===== src/rtl/rmii_tx_framer.sv =====
// RMII transmit framer: preamble/SFD, LSB-first dibit serialisation of a byte
// stream, optional CRC-32 FCS, and inter-frame gap enforcement.
module rmii_tx_framer #(
    parameter int PREAMBLE_BYTES = 7,
    parameter bit ADD_FCS        = 1'b1,
    parameter int IFG_CYCLES     = 48
) (
    input  logic       clk_50,
    input  logic       rst_n,
    input  logic [7:0] s_data,
    input  logic       s_valid,
    input  logic       s_last,
    output logic       s_ready,
    output logic       tx0,
    output logic       tx1,
    output logic       tx_en,
    output logic       busy,
    output logic       frame_done,
    output logic       err_underrun
);

    typedef enum logic [2:0] {
        ST_IDLE,
        ST_PREAMBLE,
        ST_DATA,
        ST_FCS,
        ST_IFG,
        ST_DRAIN
    } state_t;

    localparam logic [5:0]  SFD_LAST = 6'((PREAMBLE_BYTES + 1) * 4 - 1);
    localparam logic [7:0]  IFG_LAST = 8'(IFG_CYCLES - 1);
    localparam logic [31:0] CRC_POLY = 32'hEDB88320;

    state_t      state_q, state_d;
    logic [5:0]  cnt_q, cnt_d;
    logic [7:0]  ifg_cnt_q, ifg_cnt_d;
    logic [31:0] shift_q, shift_d;
    logic        last_q, last_d;
    logic [31:0] crc_q, crc_d;
    logic        tx_en_q, tx_en_d;
    logic [1:0]  dibit_q, dibit_d;
    logic        frame_done_q, frame_done_d;
    logic        underrun_q, underrun_d;
    logic        fetch_slot;

    // Reflected CRC-32, one payload byte per call.
    function automatic logic [31:0] crc32_byte(input logic [31:0] crc, input logic [7:0] data);
        logic [31:0] c;
        c = crc ^ {24'h0, data};
        for (int i = 0; i < 8; i++) begin
            c = c[0] ? ((c >> 1) ^ CRC_POLY) : (c >> 1);
        end
        return c;
    endfunction

    // A byte is fetched while the final dibit of the SFD or of a non-last byte is on the wire.
    assign fetch_slot = ((state_q == ST_PREAMBLE) && (cnt_q == SFD_LAST)) ||
                        ((state_q == ST_DATA) && (cnt_q == 6'd3) && !last_q);

    always_ff @(posedge clk_50 or negedge rst_n) begin
        if (!rst_n) begin
            state_q      <= ST_IDLE;
            cnt_q        <= '0;
            ifg_cnt_q    <= '0;
            shift_q      <= '0;
            last_q       <= 1'b0;
            crc_q        <= '1;
            tx_en_q      <= 1'b0;
            dibit_q      <= 2'b00;
            frame_done_q <= 1'b0;
            underrun_q   <= 1'b0;
        end else begin
            state_q      <= state_d;
            cnt_q        <= cnt_d;
            ifg_cnt_q    <= ifg_cnt_d;
            shift_q      <= shift_d;
            last_q       <= last_d;
            crc_q        <= crc_d;
            tx_en_q      <= tx_en_d;
            dibit_q      <= dibit_d;
            frame_done_q <= frame_done_d;
            underrun_q   <= underrun_d;
        end
    end

    always_comb begin
        state_d   = state_q;
        cnt_d     = cnt_q;
        ifg_cnt_d = ifg_cnt_q;
        shift_d   = shift_q;
        last_d    = last_q;
        crc_d     = crc_q;
        case (state_q)
            ST_IDLE: begin
                crc_d = '1;
                cnt_d = '0;
                if (s_valid) begin
                    state_d = ST_PREAMBLE;
                end
            end
            ST_PREAMBLE: begin
                if (cnt_q == SFD_LAST) begin
                    if (s_valid) begin
                        state_d = ST_DATA;
                        cnt_d   = '0;
                        shift_d = {24'h0, s_data};
                        last_d  = s_last;
                        crc_d   = crc32_byte(crc_q, s_data);
                    end else begin
                        state_d = ST_DRAIN;
                    end
                end else begin
                    cnt_d = cnt_q + 6'd1;
                end
            end
            ST_DATA: begin
                if (cnt_q == 6'd3) begin
                    cnt_d = '0;
                    if (last_q) begin
                        if (ADD_FCS) begin
                            state_d = ST_FCS;
                            shift_d = ~crc_q;
                        end else begin
                            state_d   = ST_IFG;
                            ifg_cnt_d = '0;
                        end
                    end else if (s_valid) begin
                        shift_d = {24'h0, s_data};
                        last_d  = s_last;
                        crc_d   = crc32_byte(crc_q, s_data);
                    end else begin
                        state_d = ST_DRAIN;
                    end
                end else begin
                    cnt_d   = cnt_q + 6'd1;
                    shift_d = shift_q >> 2;
                end
            end
            ST_FCS: begin
                if (cnt_q == 6'd15) begin
                    state_d   = ST_IFG;
                    ifg_cnt_d = '0;
                end else begin
                    cnt_d   = cnt_q + 6'd1;
                    shift_d = shift_q >> 2;
                end
            end
            ST_IFG: begin
                crc_d = '1;
                if (ifg_cnt_q == IFG_LAST) begin
                    cnt_d = '0;
                    // A waiting frame skips IDLE so the gap is exactly IFG_CYCLES.
                    state_d = s_valid ? ST_PREAMBLE : ST_IDLE;
                end else begin
                    ifg_cnt_d = ifg_cnt_q + 8'd1;
                end
            end
            ST_DRAIN: begin
                if (s_valid && s_last) begin
                    state_d   = ST_IFG;
                    ifg_cnt_d = '0;
                end
            end
            default: begin
                state_d = ST_IDLE;
            end
        endcase
    end

    always_comb begin
        tx_en_d      = 1'b0;
        dibit_d      = 2'b00;
        frame_done_d = 1'b0;
        underrun_d   = 1'b0;
        s_ready      = fetch_slot || (state_q == ST_DRAIN);
        busy         = (state_q != ST_IDLE);
        case (state_d)
            ST_PREAMBLE: begin
                tx_en_d = 1'b1;
                dibit_d = (cnt_d == SFD_LAST) ? 2'b11 : 2'b01;
            end
            ST_DATA, ST_FCS: begin
                tx_en_d = 1'b1;
                dibit_d = shift_d[1:0];
            end
            default: begin
                tx_en_d = 1'b0;
                dibit_d = 2'b00;
            end
        endcase
        if (((state_q == ST_DATA) || (state_q == ST_FCS)) && (state_d == ST_IFG)) begin
            frame_done_d = 1'b1;
        end
        if (((state_q == ST_PREAMBLE) || (state_q == ST_DATA)) && (state_d == ST_DRAIN)) begin
            underrun_d = 1'b1;
        end
    end

    assign tx0          = dibit_q[0];
    assign tx1          = dibit_q[1];
    assign tx_en        = tx_en_q;
    assign frame_done   = frame_done_q;
    assign err_underrun = underrun_q;

endmodule


===== config.mk =====
export PLATFORM = asap7
export DESIGN_NAME = rmii_tx_framer
export DESIGN_NICKNAME = d
export VERILOG_FILES = /design/src/rtl/rmii_tx_framer.sv
export SDC_FILE = /design/constraint.sdc
export NUM_CORES = 1
export LEC_CHECK = 0
export BUFFER_PORTS_ARGS = -buffer_cell BUFx4_ASAP7_75t_R
export CAP_MARGIN = 20
export CORE_MARGIN = 1.5
export CORE_UTILIZATION = 60
export CORNER = BC
export CTS_CLUSTER_DIAMETER = 25
export CTS_CLUSTER_SIZE = 28
export DETAILED_ROUTE_END_ITERATION = 16
export PLACE_DENSITY_LB_ADDON = 0.05
export SYNTH_ARGS = -nofsm -noshare
export SYNTH_HDL_FRONTEND = slang
export SYNTH_SLANG_ARGS = --single-unit

===== constraint.sdc =====
# times in ps, capacitances in fF
create_clock -name clk_50 -period 721 [get_ports clk_50]
set_input_delay 144.2 -clock clk_50 [delete_from_list [all_inputs] [get_ports clk_50]]
set_output_delay 144.2 -clock clk_50 [all_outputs]
set_load 0.5 [all_outputs]

===== asap7_excerpts/config.mk =====
# From asap7/config.mk (excerpt)
# The design's config.mk overrides what is set with ?=.
export DONT_USE_CELLS          = *x1p*_ASAP7* *xp*_ASAP7*
export DONT_USE_CELLS          += SDF* ICG*
export IO_PLACER_H             ?= M4
export IO_PLACER_V             ?= M5
export MIN_ROUTING_LAYER       ?= M2
export MIN_CLK_ROUTING_LAYER   ?= M4
export MAX_ROUTING_LAYER       ?= M7

===== asap7_excerpts/tech.lef =====
# From asap7/lef/asap7_tech_1x_201209.lef (excerpt)
LAYER M2
  TYPE ROUTING ;
  DIRECTION HORIZONTAL ;
  WIDTH 0.018 ;
  PITCH 0.045 0.036 ;
END M2
LAYER M3
  TYPE ROUTING ;
  DIRECTION VERTICAL ;
  PITCH 0.036 ;
  WIDTH 0.018 ;
END M3
LAYER M4
  TYPE ROUTING ;
  DIRECTION HORIZONTAL ;
  PITCH 0.048 ;
  WIDTH 0.024 ;
END M4
LAYER M5
  TYPE ROUTING ;
  DIRECTION VERTICAL ;
  PITCH 0.048 ;
  WIDTH 0.024 ;
END M5
LAYER M6
  TYPE ROUTING ;
  DIRECTION HORIZONTAL ;
  PITCH 0.064 ;
  WIDTH 0.032 ;
END M6
LAYER M7
  TYPE ROUTING ;
  DIRECTION VERTICAL ;
  PITCH 0.064 ;
  WIDTH 0.032 ;
  TYPE ROUTING ;
  DIRECTION VERTICAL ;
END M7
# From asap7/lef/asap7sc7p5t_28_R_1x_220121a.lef (excerpt)
SITE asap7sc7p5t
  CLASS CORE ;
  SIZE 0.054 BY 0.270 ;
END asap7sc7p5t

===== asap7_excerpts/setRC.tcl =====
# From asap7/setRC.tcl (excerpt)
# Resistance in kohm and capacitance in fF, per um of wire. Final timing uses extracted values instead.
set_layer_rc -layer M2 -resistance 4.62311E-02 -capacitance 1.84542E-01
set_layer_rc -layer M3 -resistance 3.63251E-02 -capacitance 1.53955E-01
set_layer_rc -layer M4 -resistance 2.03083E-02 -capacitance 1.89434E-01
set_layer_rc -layer M5 -resistance 1.93005E-02 -capacitance 1.71593E-01
set_layer_rc -layer M6 -resistance 1.18619E-02 -capacitance 1.76146E-01
set_layer_rc -layer M7 -resistance 1.25311E-02 -capacitance 1.47030E-01
set_wire_rc -signal -resistance 3.23151E-02 -capacitance 1.73323E-01
set_wire_rc -clock -resistance 5.13971E-02 -capacitance 1.44549E-01

===== asap7_excerpts/cells.lib =====
/* Parts of the Liberty data used for synthesis and timing (excerpt, values as in the source).
   Cells: for some kinds of gate, the type with the most total area after synthesis (run 1). Some
   cells of the worst setup path after layout (run 1) are included. Some of that path's arcs have
   their delay table, in full. Further tables are examples, with their first few index points only.
   Units and nominal conditions, the same in each file, are given once. Other cells, attributes and
   tables are omitted. */
/* asap7/lib/NLDM/asap7sc7p5t_AO_RVT_FF_nldm_211120.lib.gz */
library (asap7sc7p5t_AO_RVT_FF_nldm_211120) {
  delay_model : table_lookup;
  capacitive_load_unit (1,ff);
  leakage_power_unit : "1pW";
  time_unit : "1ps";
  voltage_unit : "1V";
  nom_temperature : 0;
  nom_voltage : 0.77;
  operating_conditions (PVT_0P77V_0C) {
    process : 1;
    temperature : 0;
    voltage : 0.77;
  }
  cell (AO221x1_ASAP7_75t_R) {
    area : 0.1458;
    leakage_power () {
      value : 77.6341;
    }
    pin (Y) {
      direction : output;
      function : "(A1 * A2) + (B1 * B2) + (C)";
    }
    pin (A1) {
      direction : input;
      capacitance : 0.524398;
    }
    pin (A2) {
      direction : input;
      capacitance : 0.490212;
    }
    pin (B1) {
      direction : input;
      capacitance : 0.570435;
    }
    pin (B2) {
      direction : input;
      capacitance : 0.537586;
    }
    pin (C) {
      direction : input;
      capacitance : 0.534412;
    }
  }
}
/* asap7/lib/NLDM/asap7sc7p5t_INVBUF_RVT_FF_nldm_220122.lib.gz */
library (asap7sc7p5t_INVBUF_RVT_FF_nldm_211120) {
  lu_table_template (delay_template_7x7_x1) {
    variable_1 : input_net_transition;
    variable_2 : total_output_net_capacitance;
  }
  cell (INVx1_ASAP7_75t_R) {
    area : 0.04374;
    pin (Y) {
      direction : output;
      function : "!A";
      timing () {
        related_pin : "A";
        timing_sense : negative_unate;
        timing_type : combinational;
        cell_fall (delay_template_7x7_x1) {
          index_1 ("5, 10, 20, 40, 80, 160, 320");
          index_2 ("0.72, 1.44, 2.88, 5.76, 11.52, 23.04, 46.08");
          values ( \
            "4.69356, 6.37879, 9.72935, 16.3992, 29.7051, 56.2699, 109.458", \
            "5.91043, 7.93671, 11.3697, 17.9746, 31.2557, 57.8164, 110.967", \
            "7.4414, 10.1602, 14.3589, 21.2492, 34.4354, 61.0358, 114.182", \
            "9.35102, 13.0167, 18.6943, 27.2499, 40.9069, 67.4718, 120.526", \
            "11.6061, 16.525, 24.021, 35.6269, 53.035, 80.1167, 133.667", \
            "14.0438, 20.6049, 30.6629, 45.8437, 69.4384, 104.651, 159.314", \
            "15.9662, 24.7547, 38.2493, 58.9832, 90.5531, 137.12, 207.424" \
          );
        }
      }
    }
    pin (A) {
      direction : input;
      capacitance : 0.683716;
    }
  }
}
/* asap7/lib/NLDM/asap7sc7p5t_SIMPLE_RVT_FF_nldm_211120.lib.gz */
library (asap7sc7p5t_SIMPLE_RVT_FF_nldm_250407) {
  lu_table_template (delay_template_7x7) {
    variable_1 : input_net_transition;
    variable_2 : total_output_net_capacitance;
  }
  power_lut_template (power_template_7x7) {
    variable_1 : input_transition_time;
    variable_2 : total_output_net_capacitance;
  }
  cell (NAND2x1_ASAP7_75t_R) {
    area : 0.08748;
    pin (Y) {
      direction : output;
      function : "(!A) + (!B)";
      timing () {
        related_pin : "B";
        timing_sense : negative_unate;
        timing_type : combinational;
        cell_rise (delay_template_7x7) {
          index_1 ("5, 10, 20, 40, 80, 160, 320");
          index_2 ("0.72, 1.44, 2.88, 5.76, 11.52, 23.04, 46.08");
          values ( \
            "6.22961, 8.31209, 12.2772, 19.9626, 35.14, 65.3641, 125.764", \
            "7.80387, 9.91639, 13.8902, 21.6295, 36.8554, 67.1283, 127.512", \
            "10.0462, 12.84, 17.2648, 25.0184, 40.2995, 70.6058, 131.058", \
            "13.3297, 16.99, 22.7989, 31.8865, 47.2529, 77.6117, 138.115", \
            "18.2496, 23.0692, 30.6842, 42.7136, 61.0688, 91.7357, 152.261", \
            "25.8527, 32.0535, 42.1948, 58.0262, 82.2779, 119.461, 180.477", \
            "38.1517, 46.3585, 59.5284, 80.5217, 112.785, 161.697, 236.168" \
          );
        }
      }
    }
    pin (A) {
      direction : input;
      capacitance : 1.07898;
    }
    pin (B) {
      direction : input;
      capacitance : 1.08055;
    }
  }
  cell (NOR2x1_ASAP7_75t_R) {
    area : 0.08748;
    cell_leakage_power : 45.8729;
    leakage_power () {
      value : 45.8729;
    }
    pin (Y) {
      direction : output;
      function : "(!A * !B)";
    }
    pin (A) {
      direction : input;
      capacitance : 1.08944;
    }
    pin (B) {
      direction : input;
      capacitance : 1.10419;
    }
  }
  cell (XNOR2x2_ASAP7_75t_R) {
    area : 0.16038;
    cell_leakage_power : 154.365;
    leakage_power () {
      value : 154.365;
    }
    pin (Y) {
      direction : output;
      function : "(A * B) + (!A * !B)";
      internal_power () {
        related_pin : "B";
        rise_power (power_template_7x7) {
          index_1 ("5, 10, 20");
          index_2 ("1.44, 2.88");
          values ( \
            "1.28126, 1.30148", \
            "1.26902, 1.28803", \
            "1.2616, 1.28099" \
          );
        }
      }
    }
    pin (A) {
      direction : input;
      capacitance : 1.08224;
    }
    pin (B) {
      direction : input;
      capacitance : 1.01434;
    }
  }
}
/* asap7/lib/NLDM/asap7sc7p5t_SEQ_RVT_FF_nldm_220123.lib */
library (asap7sc7p5t_SEQ_RVT_FF_nldm_220123) {
  lu_table_template (delay_template_7x7) {
    variable_1 : input_net_transition;
    variable_2 : total_output_net_capacitance;
  }
  power_lut_template (passive_power_template_7x1) {
    variable_1 : input_transition_time;
  }
  cell (DFFASRHQNx1_ASAP7_75t_R) {
    area : 0.37908;
    leakage_power () {
      value : 190.671;
    }
    pin (QN) {
      direction : output;
      function : "IQN";
      timing () {
        related_pin : "CLK";
        timing_sense : non_unate;
        timing_type : rising_edge;
        cell_rise (delay_template_7x7) {
          index_1 ("5, 10, 20, 40, 80, 160, 320");
          index_2 ("0.72, 1.44, 2.88, 5.76, 11.52, 23.04, 46.08");
          values ( \
            "36.9439, 40.4758, 46.3054, 55.9834, 72.4464, 103.23, 163.707", \
            "38.459, 42.001, 47.8334, 57.5094, 74.0094, 104.727, 165.441", \
            "41.1668, 44.7092, 50.5411, 60.2201, 76.7139, 107.432, 168.159", \
            "45.1073, 48.6359, 54.4694, 64.1477, 80.6348, 111.372, 172.001", \
            "50.24, 53.786, 59.6159, 69.2883, 85.7843, 116.456, 177.253", \
            "56.9003, 60.432, 66.263, 75.9417, 92.3965, 123.158, 183.723", \
            "64.9872, 68.507, 74.3301, 83.9773, 100.474, 131.281, 191.669" \
          );
        }
      }
    }
    pin (CLK) {
      direction : input;
      capacitance : 0.503152;
      internal_power () {
        when : "(!D * !RESETN * !SETN * !QN)";
        rise_power (passive_power_template_7x1) {
          index_1 ("5, 10, 20");
          values ( \
            "0.3345, 0.32966, 0.324972" \
          );
        }
      }
    }
    pin (D) {
      direction : input;
      capacitance : 0.623429;
    }
    pin (RESETN) {
      direction : input;
      capacitance : 0.802909;
    }
    pin (SETN) {
      direction : input;
      capacitance : 1.16446;
    }
    ff (IQN,IQNN) {
      clear : "!SETN";
      clocked_on : "CLK";
      next_state : "!D";
      preset : "!RESETN";
    }
  }
}

# Word-level counts from Yosys, hierarchy flattened
# Cells that the tools add are included.
[word_totals] reg_bits=87 in_bits=12 output_inout_bits=7 elab_cells=121
[op_classes] add_sub_neg=2 eq_ne=23 n_mux=51 n_bitwise=10 reduce_logical=24
[ops] cell="$mux 32" n=17
[ops] cell="$pmux 32 s3" n=2
[ops] cell="$not 13->14" n=8
[ops] cell="$not 32->32" n=1
[ops] cell="$xor 32x8->32" n=1
[ops] cell="$mux 6" n=5
[ops] cell="$pmux 6 s5" n=1
[ops] cell="$mux 3" n=9
[ops] cell="$mux 8" n=3
[ops] cell="$pmux 8 s3" n=1
[ops] cell="$pmux 3 s6" n=1
[ops] cell="$ne 2x2->1 const B" n=7
[ops] cell="$eq 3x2->1 const B" n=4
[ops] cell="$eq 3x3->1 const B" n=4
[ops] cell="$eq 6x5->1 const B" n=2
[ops] cell="$reduce_and 4->1" n=3
[ops] cell="$reduce_bool 3->1" n=4
[ops] cell="$mux 1" n=9
[ops] cell="$add 8x1->8 const B" n=1
[ops] cell="$eq 8x6->1 const B" n=1
[ops] cell="$add 6x1->6 const B" n=1
[ops] cell="$eq 3x1->1 const B" n=2
[ops] cell="$eq 6x2->1 const B" n=1
[ops] cell="$eq 6x4->1 const B" n=1
[ops] cell="12 further kinds" n=21

# Depth between registers and ports, before layout
# Gate-level depths: netlist (run 1).
[depth] depth_word=21 mapped_depth=9 mapped_depth_nobuf=7

# Worst setup path after synthesis (run 1)
# Ideal clock, no wire load.
[synth_timing] kind="input-to-reg" from="input s_valid" to="register dibit_q[0]" setup_time_ps=15.1 arrival_time_ps=315.7 required_time_ps=705.9 path_slack_ps=390.2 cell_stages=9 n_path_buf=2 cell_sequence="BUFx2 > INVx1 > OR3x1 > AO32x1 > AOI221x1 > AND2x4 > BUFx12f > AOI221x1 > OAI21x1"
[synth_via] elab_chain_cells=7 word_cells_on_any_way=21 cone_classes="3 x eq/ne; 16 x mux; 2 x reduce/logical"
[synth_lines] item="from (decl)" line="11" rtl="input logic s_valid,"
[synth_lines] item="$mux 3" line="128" rtl="end else if (s_valid) begin"
[synth_lines] item="$mux 3" line="120" rtl="if (last_q) begin"
[synth_lines] item="$mux 3" line="118" rtl="if (cnt_q == 6'd3) begin"
[synth_lines] item="$pmux 3 s6" line="94" rtl="case (state_q)"
[synth_lines] item="$eq 3x2->1" line="178" rtl="case (state_d)"
[synth_lines] item="$reduce_or 2->1" line="178"
[synth_lines] item="$pmux 2 s2 *" line="178"
[synth_lines] item="named net dibit_d[0]" line="42" rtl="logic [1:0] dibit_q, dibit_d;"
[synth_lines] item="to (signal assigned)" line="81" rtl="dibit_q <= dibit_d;"
[synth_lines] item="to (decl)" line="42"
# Mark *: on every way through the listed nets, which the timed path passes. The rest lies on a longest branch. The select of a mux whose other input is x is not followed.
# A chain may end at the register's enable or synchronous reset.

# Final worst setup path (run 1)
[layout_timing] from="register state_q[2]" to="output s_ready"
[layout_via] elab_chain_cells=5 word_cells_on_any_way=8 cone_classes="3 x eq/ne; 5 x reduce/logical"
[layout_lines] item="from (decl)" line="35" rtl="state_t state_q, state_d;"
[layout_lines] item="from (signal assigned)" line="74" rtl="state_q <= state_d;"
[layout_lines] item="$eq 3x2->1" line="59" rtl="((state_q == ST_DATA) && (cnt_q == 6'd3) && !last_q);"
[layout_lines] item="$logic_and 1x1->1 (2 in series)" line="59"
[layout_lines] item="$logic_or 1x1->1" line="58" rtl="assign fetch_slot = ((state_q == ST_PREAMBLE) && (cnt_q == SFD_LAST)) ||"
[layout_lines] item="$logic_or 1x1->1 *" line="176" rtl="s_ready = fetch_slot || (state_q == ST_DRAIN);"
[layout_lines] item="to (decl)" line="13" rtl="output logic s_ready,"
# Mark *: on every way between the ends. The rest lies on a longest branch, timed or not.

# Use of the excerpt's cells after synthesis (run 1)
[synth_cells_by_type] cell="DFFASRHQNx1" n=85 total_area_um2=32.222
[synth_cells_by_type] cell="XNOR2x2" n=56 total_area_um2=8.981
[synth_cells_by_type] cell="AO221x1" n=30 total_area_um2=4.374
[synth_cells_by_type] cell="NOR2x1" n=32 total_area_um2=2.799
[synth_cells_by_type] cell="INVx1" n=53 total_area_um2=2.318
[synth_cells_by_type] cell="NAND2x1" n=19 total_area_um2=1.662
[synth_cells_by_type] cell="other types (30)" n=211 total_area_um2=23.678
[synth_cells_by_type] cell="all cells" n=486 total_area_um2=76.035

# Slew, load and delay along the final worst setup path (run 1)
# Extracted parasitics: loads include the wires, and delays are computed at the effective capacitance, not at the whole load.
[layout_launch] kind="reg-to-output" launch_clock_arrival_ps=47.9
[layout_path_arcs] cell="DFFASRHQNx1" arc="CLK to QN" edge_in_out="rise to rise" input_wire_delay_ps=0.0 in_slew_ps=19.2 output_load_fF=11.49 arc_delay_ps=75.7
[layout_path_arcs] cell="INVx1" arc="A to Y" edge_in_out="rise to fall" input_wire_delay_ps=1.0 in_slew_ps=78.7 output_load_fF=10.03 arc_delay_ps=47.5
[layout_path_arcs] cell="OR3x1" arc="A to Y" edge_in_out="fall to fall" input_wire_delay_ps=1.1 in_slew_ps=69.2 output_load_fF=2.67 arc_delay_ps=37.7
[layout_path_arcs] cell="OA21x2" arc="A1 to Y" edge_in_out="fall to fall" input_wire_delay_ps=0.1 in_slew_ps=19.6 output_load_fF=7.88 arc_delay_ps=28.4
[layout_path_arcs] cell="NAND2x1" arc="B to Y" edge_in_out="fall to rise" input_wire_delay_ps=1.0 in_slew_ps=26.3 output_load_fF=0.63 arc_delay_ps=10.7
[layout_path_arcs] cell="BUFx4" arc="A to Y" edge_in_out="rise to rise" input_wire_delay_ps=0.0 in_slew_ps=13.1 output_load_fF=0.74 arc_delay_ps=18.5
[layout_path_end] arrival_time_ps=269.7 required_time_ps=576.8 path_slack_ps=307.1

==> impl_metrics.tcl, run 1 <==
set metrics [dict create \
    cts_setup_buffers 0 \
    setup_violations 0 \
    synth_ff_type "DFFASRHQNx1" \
    holdBufCountCts 0 \
    syn_inst 486 \
    dpl_cell_area_um2 81.8 \
    synth_comb_area_leader "compound AO/OA/AOI/OAI gates" \
    synthTopCellsByCount "DFFASRHQNx1, XNOR2x2, INVx1" \
    synth-simple-area-share 0.146 \
    worst_pin_slew_ps 260 \
    grt_start_max_net_pins 86 \
    async_flop_share 1.00 \
    first_pass_iters 2 \
    syn-cell-area_um2 76.0 \
    layout.area.seq_um2 32.2 \
    leakagePower_nw 43.3 \
    nNetsFinal 586 \
    grt-ovfl-total 0 \
    start_kind "register" \
    wl_m4_um 132 \
    place_inst 645 \
    place_hpwl_um 951 \
    cp-end-kind "output pin" \
    synth_xor_area_frac 0.150 \
    rsz0062_at_grt "false" \
    fin_crit_sh 0.574 \
    holdPathStages 1 \
    synth.top_cell.area_share 0.424 \
    slew_headroom 0.186 \
    nFillCells 625 \
    track_usage 0.0805 \
    drc 0 \
    slew_viol_final 0 \
    die-area_um2 203 \
    die_x_um 14.3 \
    clock-sinks 85 \
    synth_cell_types 36 \
    fp-row-count 41 \
    finalInstanceArea_um2 83.4 \
    numCtsBuffers 9 \
    cts.htree.levels 3 \
    fin_crit_ps 414 \
    synth.most_common_cell "DFFASRHQNx1" \
    critPathMaxFanout 13 \
    finClkSkew_ps 3.95 \
    cts_root_buf "BUFx4" \
    ys_seq_area_frac 0.424 \
    crit_required_ps 577 \
    irDropWorstVdd_uv 5480 \
    synth_warnings 1 \
    synth.ff_latch_count 85 \
    synth_fa_ha_area_frac 0 \
    drtIter0Drc 141 \
    cts_tree "built" \
    initial_core_util 0.612 \
    gp_congestion 0.548 \
    drive_gt1_frac 0.240 \
    grt_pass1_vias 4289 \
    wl_m3_um 645 \
    fmax_mhz 2420 \
    post_drt_via_cell_ratio 7.51 \
    finalHoldViolCount 0 \
    synth-compound-area-share 0.218 \
    maxCapViolCount 0 \
    area_delta_synth_final_pct 9.70 \
    cts_buffer_depth 2 \
    critical_path_class "register to output pin" \
    hold_path_class "register to register" \
    grt_pass1_wl_mm 2.17 \
    routed_wl_mm 1.35 \
    multi_input_area_um2 39.0 \
    outcome "finished clean" \
    ant_nets 0 \
    wire_per_inst_um 2.04 \
    num_antenna_cells 0 \
    syn_avg_cell_area_um2 0.156 \
    cts.repair.resized 0 \
    m2_length_um 542 \
    powerDensity_nw_per_um2 12900 \
    synthTopCellsByArea "DFFASRHQNx1, XNOR2x2, AO221x1, NOR2x1, AOI22x1" \
    synth_top_cell_by_area "DFFASRHQNx1" \
    die-height_um 14.3 \
    numPortBuffers 18 \
    clkTransAtPathRegs_ps 20 \
    pin_count 19 \
    core_area_um2 124 \
    fin_cells 660 \
    cp.arrival_ps 270 \
    setup-tns-final_ps 0 \
    worst-r2r-cell-count 8 \
    vias 4959 \
    insertion_delay_ps 50 \
]
-- flip-flops by register name, indices dropped and copies added (netlist names) --
register	count
tx_en	1
frame_done	1
err_underrun	1
cnt_q	6
shift_q	30
state_q	3
crc_q	32
dibit_q	2
last_q	1
ifg_cnt_q	8
-- final cells by class --
cell class,instances,share of cell area
clock buffer,12,0.0161
multi-input combinational,319,0.468
tap,82,0.0287
inverter,53,0.0278
timing repair buffer,21,0.0259
sequential,85,0.386
tie,85,0.0446
clock inverter,3,0.00297
-- power by group --
group / internal, mW / total [mW] / leakage (nW) / switching (mW)
logic: 0.398 / 0.702 / 32.4 / 0.305
clock network: 0.0464 / 0.107 / 1.21 / 0.0605
registers: 0.214 / 0.271 / 9.70 / 0.0570
-- metrics by stage --
step                setup WS (ps)   util  total power [mW]  hold WS, ps
finish                        307  0.671              1.08         40.1
floorplan                     390      -             0.930         37.5
global placement              326  0.657             0.969         38.5
CTS                           309  0.671              1.08         41.2
detailed placement            323  0.658             0.973         41.0
global route                  297  0.671              1.11         42.0
-- logic make-up after synthesis --
logic type                count (synthesis)
AOI/OAI and AO/OA                       127
and+or+nand+nor                         121
DFF                                      85
buffers and inverters                    81
xor gates and xnor gates                 71
other                                     1
-- worst paths after layout --
kind	startpoint	endpoint	slack [ps]
setup reg to reg	state_q[1]$_DFF_PN0_	dibit_q[1]$_DFF_PN0_	369
min in group asynchronous	rst_n	cnt_q[1]$_DFF_PN0_	113
hold / removal	ifg_cnt_q[3]$_DFFE_PN0P_	ifg_cnt_q[3]$_DFFE_PN0P_	40
setup / recovery	state_q[2]$_DFF_PN0_	s_ready	307
max in group asynchronous	rst_n	crc_q[0]$_DFFE_PN1P_	482
hold reg to reg	ifg_cnt_q[3]$_DFFE_PN0P_	ifg_cnt_q[3]$_DFFE_PN0P_	40
-- layout by cell type (no fill, tap or decap) --
cell         count
AND2x2           9
AND2x4           1
AND3x1          23
AND4x1           5
AND5x1           1
AO211x2          1
AO21x1          17
AO221x1         30
AO22x1           5
AO31x2           2
AO32x1           2
AO33x2           1
AOI211x1         3
AOI21x1         17
AOI221x1         2
AOI22x1         19
BUFx2            1
BUFx3            2
BUFx4           27
BUFx6f           1
BUFx8            2
DFFASRHQNx1     85
INVx1           53
INVx3            1
INVx4            2
NAND2x1         19
NAND3x1          2
NOR2x1          32
OA211x2          1
OA21x2          12
OAI21x1          9
OAI22x1          6
OR2x2            5
OR3x1           15
OR4x1            5
OR5x1            4
TIEHIx1         85
XNOR2x2         56
XOR2x2          15
-- worst max-delay path: stages (launching register included) --
cell and delay (ps):
DFFASRHQNx1 76, INVx1 47, OR3x1 38, OA21x2 28
NAND2x1 11, BUFx4 18
-- per-layer routing --
layer	GRT usage	vias up	part of all wire
M1	-	1779	-
M2	0.207	2828	0.40
M3	0.150	317	0.48
M4	0.0190	35	0.098
M5	0.0201	0	0.019
M6	0	0	0
M7	0	-	0
(Power assumes the default switching activity.)
==> run 2: changes to the inputs <==
--- a/config.mk
+++ b/config.mk
@@ -8,7 +8,7 @@
 export BUFFER_PORTS_ARGS = -buffer_cell BUFx4_ASAP7_75t_R
 export CAP_MARGIN = 20
 export CORE_MARGIN = 1.5
-export CORE_UTILIZATION = 60
+export CORE_UTILIZATION = 56
 export CORNER = BC
 export CTS_CLUSTER_DIAMETER = 25
 export CTS_CLUSTER_SIZE = 28
==> constraint.sdc (replaced) <==
# times in ps, capacitances in fF
create_clock -name clk_50 -period 350 [get_ports clk_50]
set_input_delay 70 -clock clk_50 [delete_from_list [all_inputs] [get_ports clk_50]]
set_output_delay 70 -clock clk_50 [all_outputs]
set_load 0.5 [all_outputs]
==> run 2 against run 1 <==
Sequential share of layout area decreased by 0.36 points. Final cell count increased by 1.2%. Register-to-register slack got worse by 310 ps. Flip-flop and latch count unchanged. Power increased by 110%. Clock skew decreased by 0.46 ps. First-iteration DRC count increased by 21%. Hold slack got worse by 3.4 ps. Via count decreased by 0.79%. Critical path type unchanged. Critical endpoint unchanged.
==> impl_metrics.tcl, run 2 (synthesis results as in run 1) <==
set metrics [dict create \
    outcome "finished clean" \
    leakagePower_nw 44.1 \
    grt_pass1_wl_mm 2.21 \
    cp-end-kind "output pin" \
    track_usage 0.0804 \
    cts_tree "built" \
    total_power_mw 2.26 \
    setup-tns-final_ps 0 \
    slew_viol_final 0 \
    initial_core_util 0.578 \
    wl_m3_um 646 \
    maxCapViolCount 0 \
    rsz0062_at_grt "false" \
    post_drt_via_cell_ratio 7.37 \
    critical_path_class "register to output pin" \
    slew_headroom 0.209 \
    fmax_mhz 3060 \
    fin_crit_sh 0.934 \
    maxUsedRoutingLayer "M5" \
    routed_wl_mm 1.40 \
    r2r-start "state_q[1]$_DFF_PN0_" \
    fp-row-count 42 \
    first_pass_iters 4 \
    cts_root_buf "BUFx4" \
    netSwitchingPower_mw 0.875 \
    cts.repair.resized 0 \
    irDropWorstVdd_uv 9190 \
    worst_pin_slew_ps 253 \
    comb_power_share 0.648 \
    finalHoldViolCount 0 \
    nFillCells 658 \
    p_int_mw 1.38 \
    top_register "crc_q" \
    gp_congestion 0.554 \
    numCtsBuffers 9 \
    final_cell_mix "DFFASRHQNx1, TIEHIx1, XNOR2x2" \
    area_delta_synth_final_pct 10.7 \
    pin_count 19 \
    m2_length_um 565 \
    clock_power_share 0.107 \
    insertion_delay_ps 48 \
    die_x_um 14.7 \
    cp.arrival_ps 257 \
    regToRegSetupSlack_ps 62 \
    ant_nets 0 \
    cts.htree.levels 3 \
    clock-sinks 85 \
    start_kind "register" \
    drtIter0Drc 170 \
    drc 0 \
    place_hpwl_um 978 \
    setup_violations 0 \
    grt-ovfl-total 0 \
    finClkSkew_ps 3.49 \
    grt_pass1_vias 4242 \
    r2r_end "dibit_q[0]$_DFF_PN0_" \
    cts_buffer_depth 2 \
    fin_crit_ps 327 \
    holdBufCountCts 0 \
    wl_m4_um 161 \
    largest_reg_flops 32 \
    reg_top3 "crc_q x32, shift_q x30, ifg_cnt_q x8" \
    powerDensity_nw_per_um2 26800 \
    drive_gt1_frac 0.248 \
    p_sw_frac 0.387 \
    numPortBuffers 18 \
    num_antenna_cells 0 \
    wire_per_inst_um 2.09 \
    crit_required_ps 280 \
    seqPwrFrac 0.245 \
    worst-r2r-cell-count 6 \
    vias 4920 \
    clkTransAtPathRegs_ps 18 \
    grt_start_max_net_pins 86 \
    core_area_um2 132 \
    critPathMaxFanout 9 \
    die-height_um 14.7 \
    nNetsFinal 591 \
    cts_setup_buffers 0 \
    die-area_um2 215 \
    hold_path_class "input port to asynchronous set/reset pin" \
]
run 2: how the worst max path moves through the flow:
| stage | end | startpoint |
|---|---|---|
| 6_report | s_ready | cnt_q[2]$_DFF_PN0_ |
| 5_1_grt | s_ready | cnt_q[2]$_DFF_PN0_ |
| 4_1_cts | s_ready | cnt_q[2]$_DFF_PN0_ |
| 3_5_place_dp | dibit_q[1]$_DFF_PN0_ | s_valid |
| 3_3_place_gp | dibit_q[1]$_DFF_PN0_ | state_q[1]$_DFF_PN0_ |
| 2_1_floorplan | ifg_cnt_q[6]$_DFFE_PN0P_ | ifg_cnt_q[0]$_DFFE_PN0P_ |
run 2: power by group through the flow:
stage / Combinational (mW) / Clock (mW) / Sequential, mW
finish: 1.47 / 0.242 / 0.553
global route: 1.51 / 0.255 / 0.559
CTS: 1.47 / 0.245 / 0.552
detailed placement: 1.46 / 0 / 0.561
global placement: 1.46 / 0 / 0.560
floorplan: 1.38 / 0 / 0.536
run 2: cell type report:
cell class              instances  area [um2]  area share
flip-flops and latches         85        32.2       0.383
inverters                      53        2.32      0.0275
tie cells                      85        3.72      0.0442
well taps                      84        2.45      0.0291
repair buffers                 26        2.65      0.0315
multi-input cells             319        39.0       0.463
clock inverters                 2       0.175     0.00208
clock buffers                  14        1.65      0.0196
run 2: stage by stage:
step | setup slack, ps | util | cell area (um2) | hold slack [ps] | cells
2_1_floorplan | 92.6 | - | 79.7 | 37.5 | 570
3_3_place_gp | 71.2 | 0.626 | 82.4 | 39.5 | 652
3_5_place_dp | 71.9 | 0.626 | 82.4 | 39.2 | 652
4_1_cts | 24.3 | 0.640 | 84.2 | 39.2 | 668
5_1_grt | 14.8 | 0.640 | 84.2 | 38.5 | 668
6_report | 23.3 | 0.640 | 84.2 | 36.7 | 668
run 2: metal layers:
metal,track usage,vias up
M7,0,-
M2,0.207,2788
M4,0.0259,28
M5,0.0167,0
M3,0.146,314
M6,0,0
M1,-,1790
run 2: worst max-delay path, stage by stage (launching register included):
cell         delay (ps)
DFFASRHQNx1          69
OR5x1                47
NOR2x1               23
NAND2x1              12
OA21x2               23
NAND2x1              13
BUFx4                19
==> run 3: changes to the inputs <==
--- a/config.mk
+++ b/config.mk
@@ -8,7 +8,7 @@
 export BUFFER_PORTS_ARGS = -buffer_cell BUFx4_ASAP7_75t_R
 export CAP_MARGIN = 20
 export CORE_MARGIN = 1.5
-export CORE_UTILIZATION = 56
+export CORE_UTILIZATION = 40
 export CORNER = BC
 export CTS_CLUSTER_DIAMETER = 25
 export CTS_CLUSTER_SIZE = 28
==> run 3 against run 2 <==
Clock skew fell by 0.46 ps. Final area rose by 0.29%. Critical path depth did not move. Power fell by 0.45%. Critical endpoint unchanged. First-iteration DRC count fell by 19%.
==> impl_metrics.tcl, run 3 (synthesis results as in run 1) <==
set metrics [dict create \
    outcome "finished clean" \
    nFillCells 976 \
    final_cell_mix "DFFASRHQNx1, TIEHIx1, XNOR2x2" \
    fin_cells 683 \
    reg_top3 "crc_q x32, shift_q x30, ifg_cnt_q x8" \
    place_hpwl_mm 1.08 \
    track_usage 0.0668 \
    place_inst 669 \
    nNetsFinal 592 \
    cts_buffer_depth 2 \
    num_antenna_cells 0 \
    cts_setup_buffers 0 \
    post_drt_via_cell_ratio 7.31 \
    largest_reg_flops 32 \
    fin_crit_sh 0.932 \
    cp-end-kind "output pin" \
    fmax_mhz 3070 \
    cp.arrival_ps 256 \
    vias 4990 \
    powerDensity_nw_per_um2 26600 \
    initial_core_util 0.409 \
    setup_violations 0 \
    drtIter0Drc 138 \
    wire_per_inst_um 2.25 \
    critPathMaxFanout 9 \
    leakagePower_nw 43.9 \
    grt_pass1_vias 4423 \
    cts_root_buf "BUFx4" \
    holdBufCountCts 0 \
    routed_wl_mm 1.53 \
    die_x_um 16.8 \
    setup-tns-final_ps 0 \
    finalInstanceArea_um2 84.4 \
    crit_required_ps 280 \
    top_register "crc_q" \
    fp-row-count 50 \
    slew_headroom 0.346 \
    cts.repair.resized 0 \
    critical_path_class "register to output pin" \
    drive_gt1_frac 0.247 \
    rsz0062_at_grt "false" \
    finClkSkew_ps 3.04 \
    slew_viol_final 0 \
    fin_crit_ps 326 \
    dpl_cell_area_um2 82.9 \
    area_delta_synth_final_pct 11.1 \
    cts.htree.levels 3 \
    grt_pass1_wl_mm 2.41 \
    start_kind "register" \
    worst_pin_slew_ps 209 \
    die-height_um 16.8 \
    maxCapViolCount 0 \
    clock-sinks 85 \
    insertion_delay_ps 48 \
    die-area_um2 282 \
    finalHoldViolCount 0 \
    numPortBuffers 18 \
    grt_start_max_net_pins 69 \
    pin_count 19 \
    clkTransAtPathRegs_ps 20 \
    irDropWorstVdd_uv 7520 \
    grt-ovfl-total 0 \
    drc 0 \
    core_area_um2 186 \
    hold_path_class "input port to asynchronous set/reset pin" \
    first_pass_iters 3 \
    gp_congestion 0.562 \
    numCtsBuffers 9 \
    holdWs_ps 35.0 \
    cts_tree "built" \
    ant_nets 0 \
]
## run 3: final timing paths
kind	slack (ps)	startpoint	to	depth (start not counted)
worst max-delay path	24	cnt_q[2]$_DFF_PN0_	s_ready	6
worst min-delay path	35	rst_n	shift_q[17]$_DFFE_PN0P_	1
worst max register to register	52	state_q[1]$_DFF_PN0_	crc_q[30]$_DFFE_PN1P_	7
worst min register to register	41	ifg_cnt_q[3]$_DFFE_PN0P_	ifg_cnt_q[3]$_DFFE_PN0P_	1
max in group asynchronous	210	rst_n	crc_q[22]$_DFFE_PN1P_	1
min in group clk_50	41	ifg_cnt_q[3]$_DFFE_PN0P_	ifg_cnt_q[3]$_DFFE_PN0P_	1
## run 3: metrics by stage
stage / utilization / power [mW] / setup slack, ps
after floorplan: - / 1.92 / 92.6
after global placement: 0.446 / 2.03 / 63.9
after detailed placement: 0.446 / 2.03 / 64.7
after CTS: 0.454 / 2.26 / 25.0
after global routing: 0.454 / 2.33 / 15.6
final: 0.454 / 2.25 / 23.9
## run 3: report_power, final
part | internal [mW] | switching (mW)
sequential | 0.440 | 0.113
combinational | 0.828 | 0.641
clock | 0.0986 | 0.129
total | 1.37 | 0.883
## run 3: per-layer routing
metal | global-route usage | vias up | routed length [um]
M7 | 0 | - | 0
M6 | 0 | 0 | 0
M5 | 0.0175 | 0 | 26
M4 | 0.0156 | 20 | 117
M3 | 0.120 | 247 | 698
M2 | 0.174 | 2933 | 692
M1 | - | 1790 | -
## run 3: area by class of cell
class,instances,area [um2],share of cell area
tap,100,2.92,0.0345
inverter,53,2.32,0.0275
sequential,85,32.2,0.382
clock buffer,11,1.33,0.0157
tie,85,3.72,0.0440
multi-input combinational,319,39.0,0.462
timing repair buffer,27,2.68,0.0318
clock inverter,3,0.248,0.00294
## run 3: critical path, stage by stage, from the launching register on
cell	delay, ps
DFFASRHQNx1	70
OR5x1	47
NOR2x1	22
NAND2x1	12
OA21x2	24
NAND2x1	11
BUFx4	19
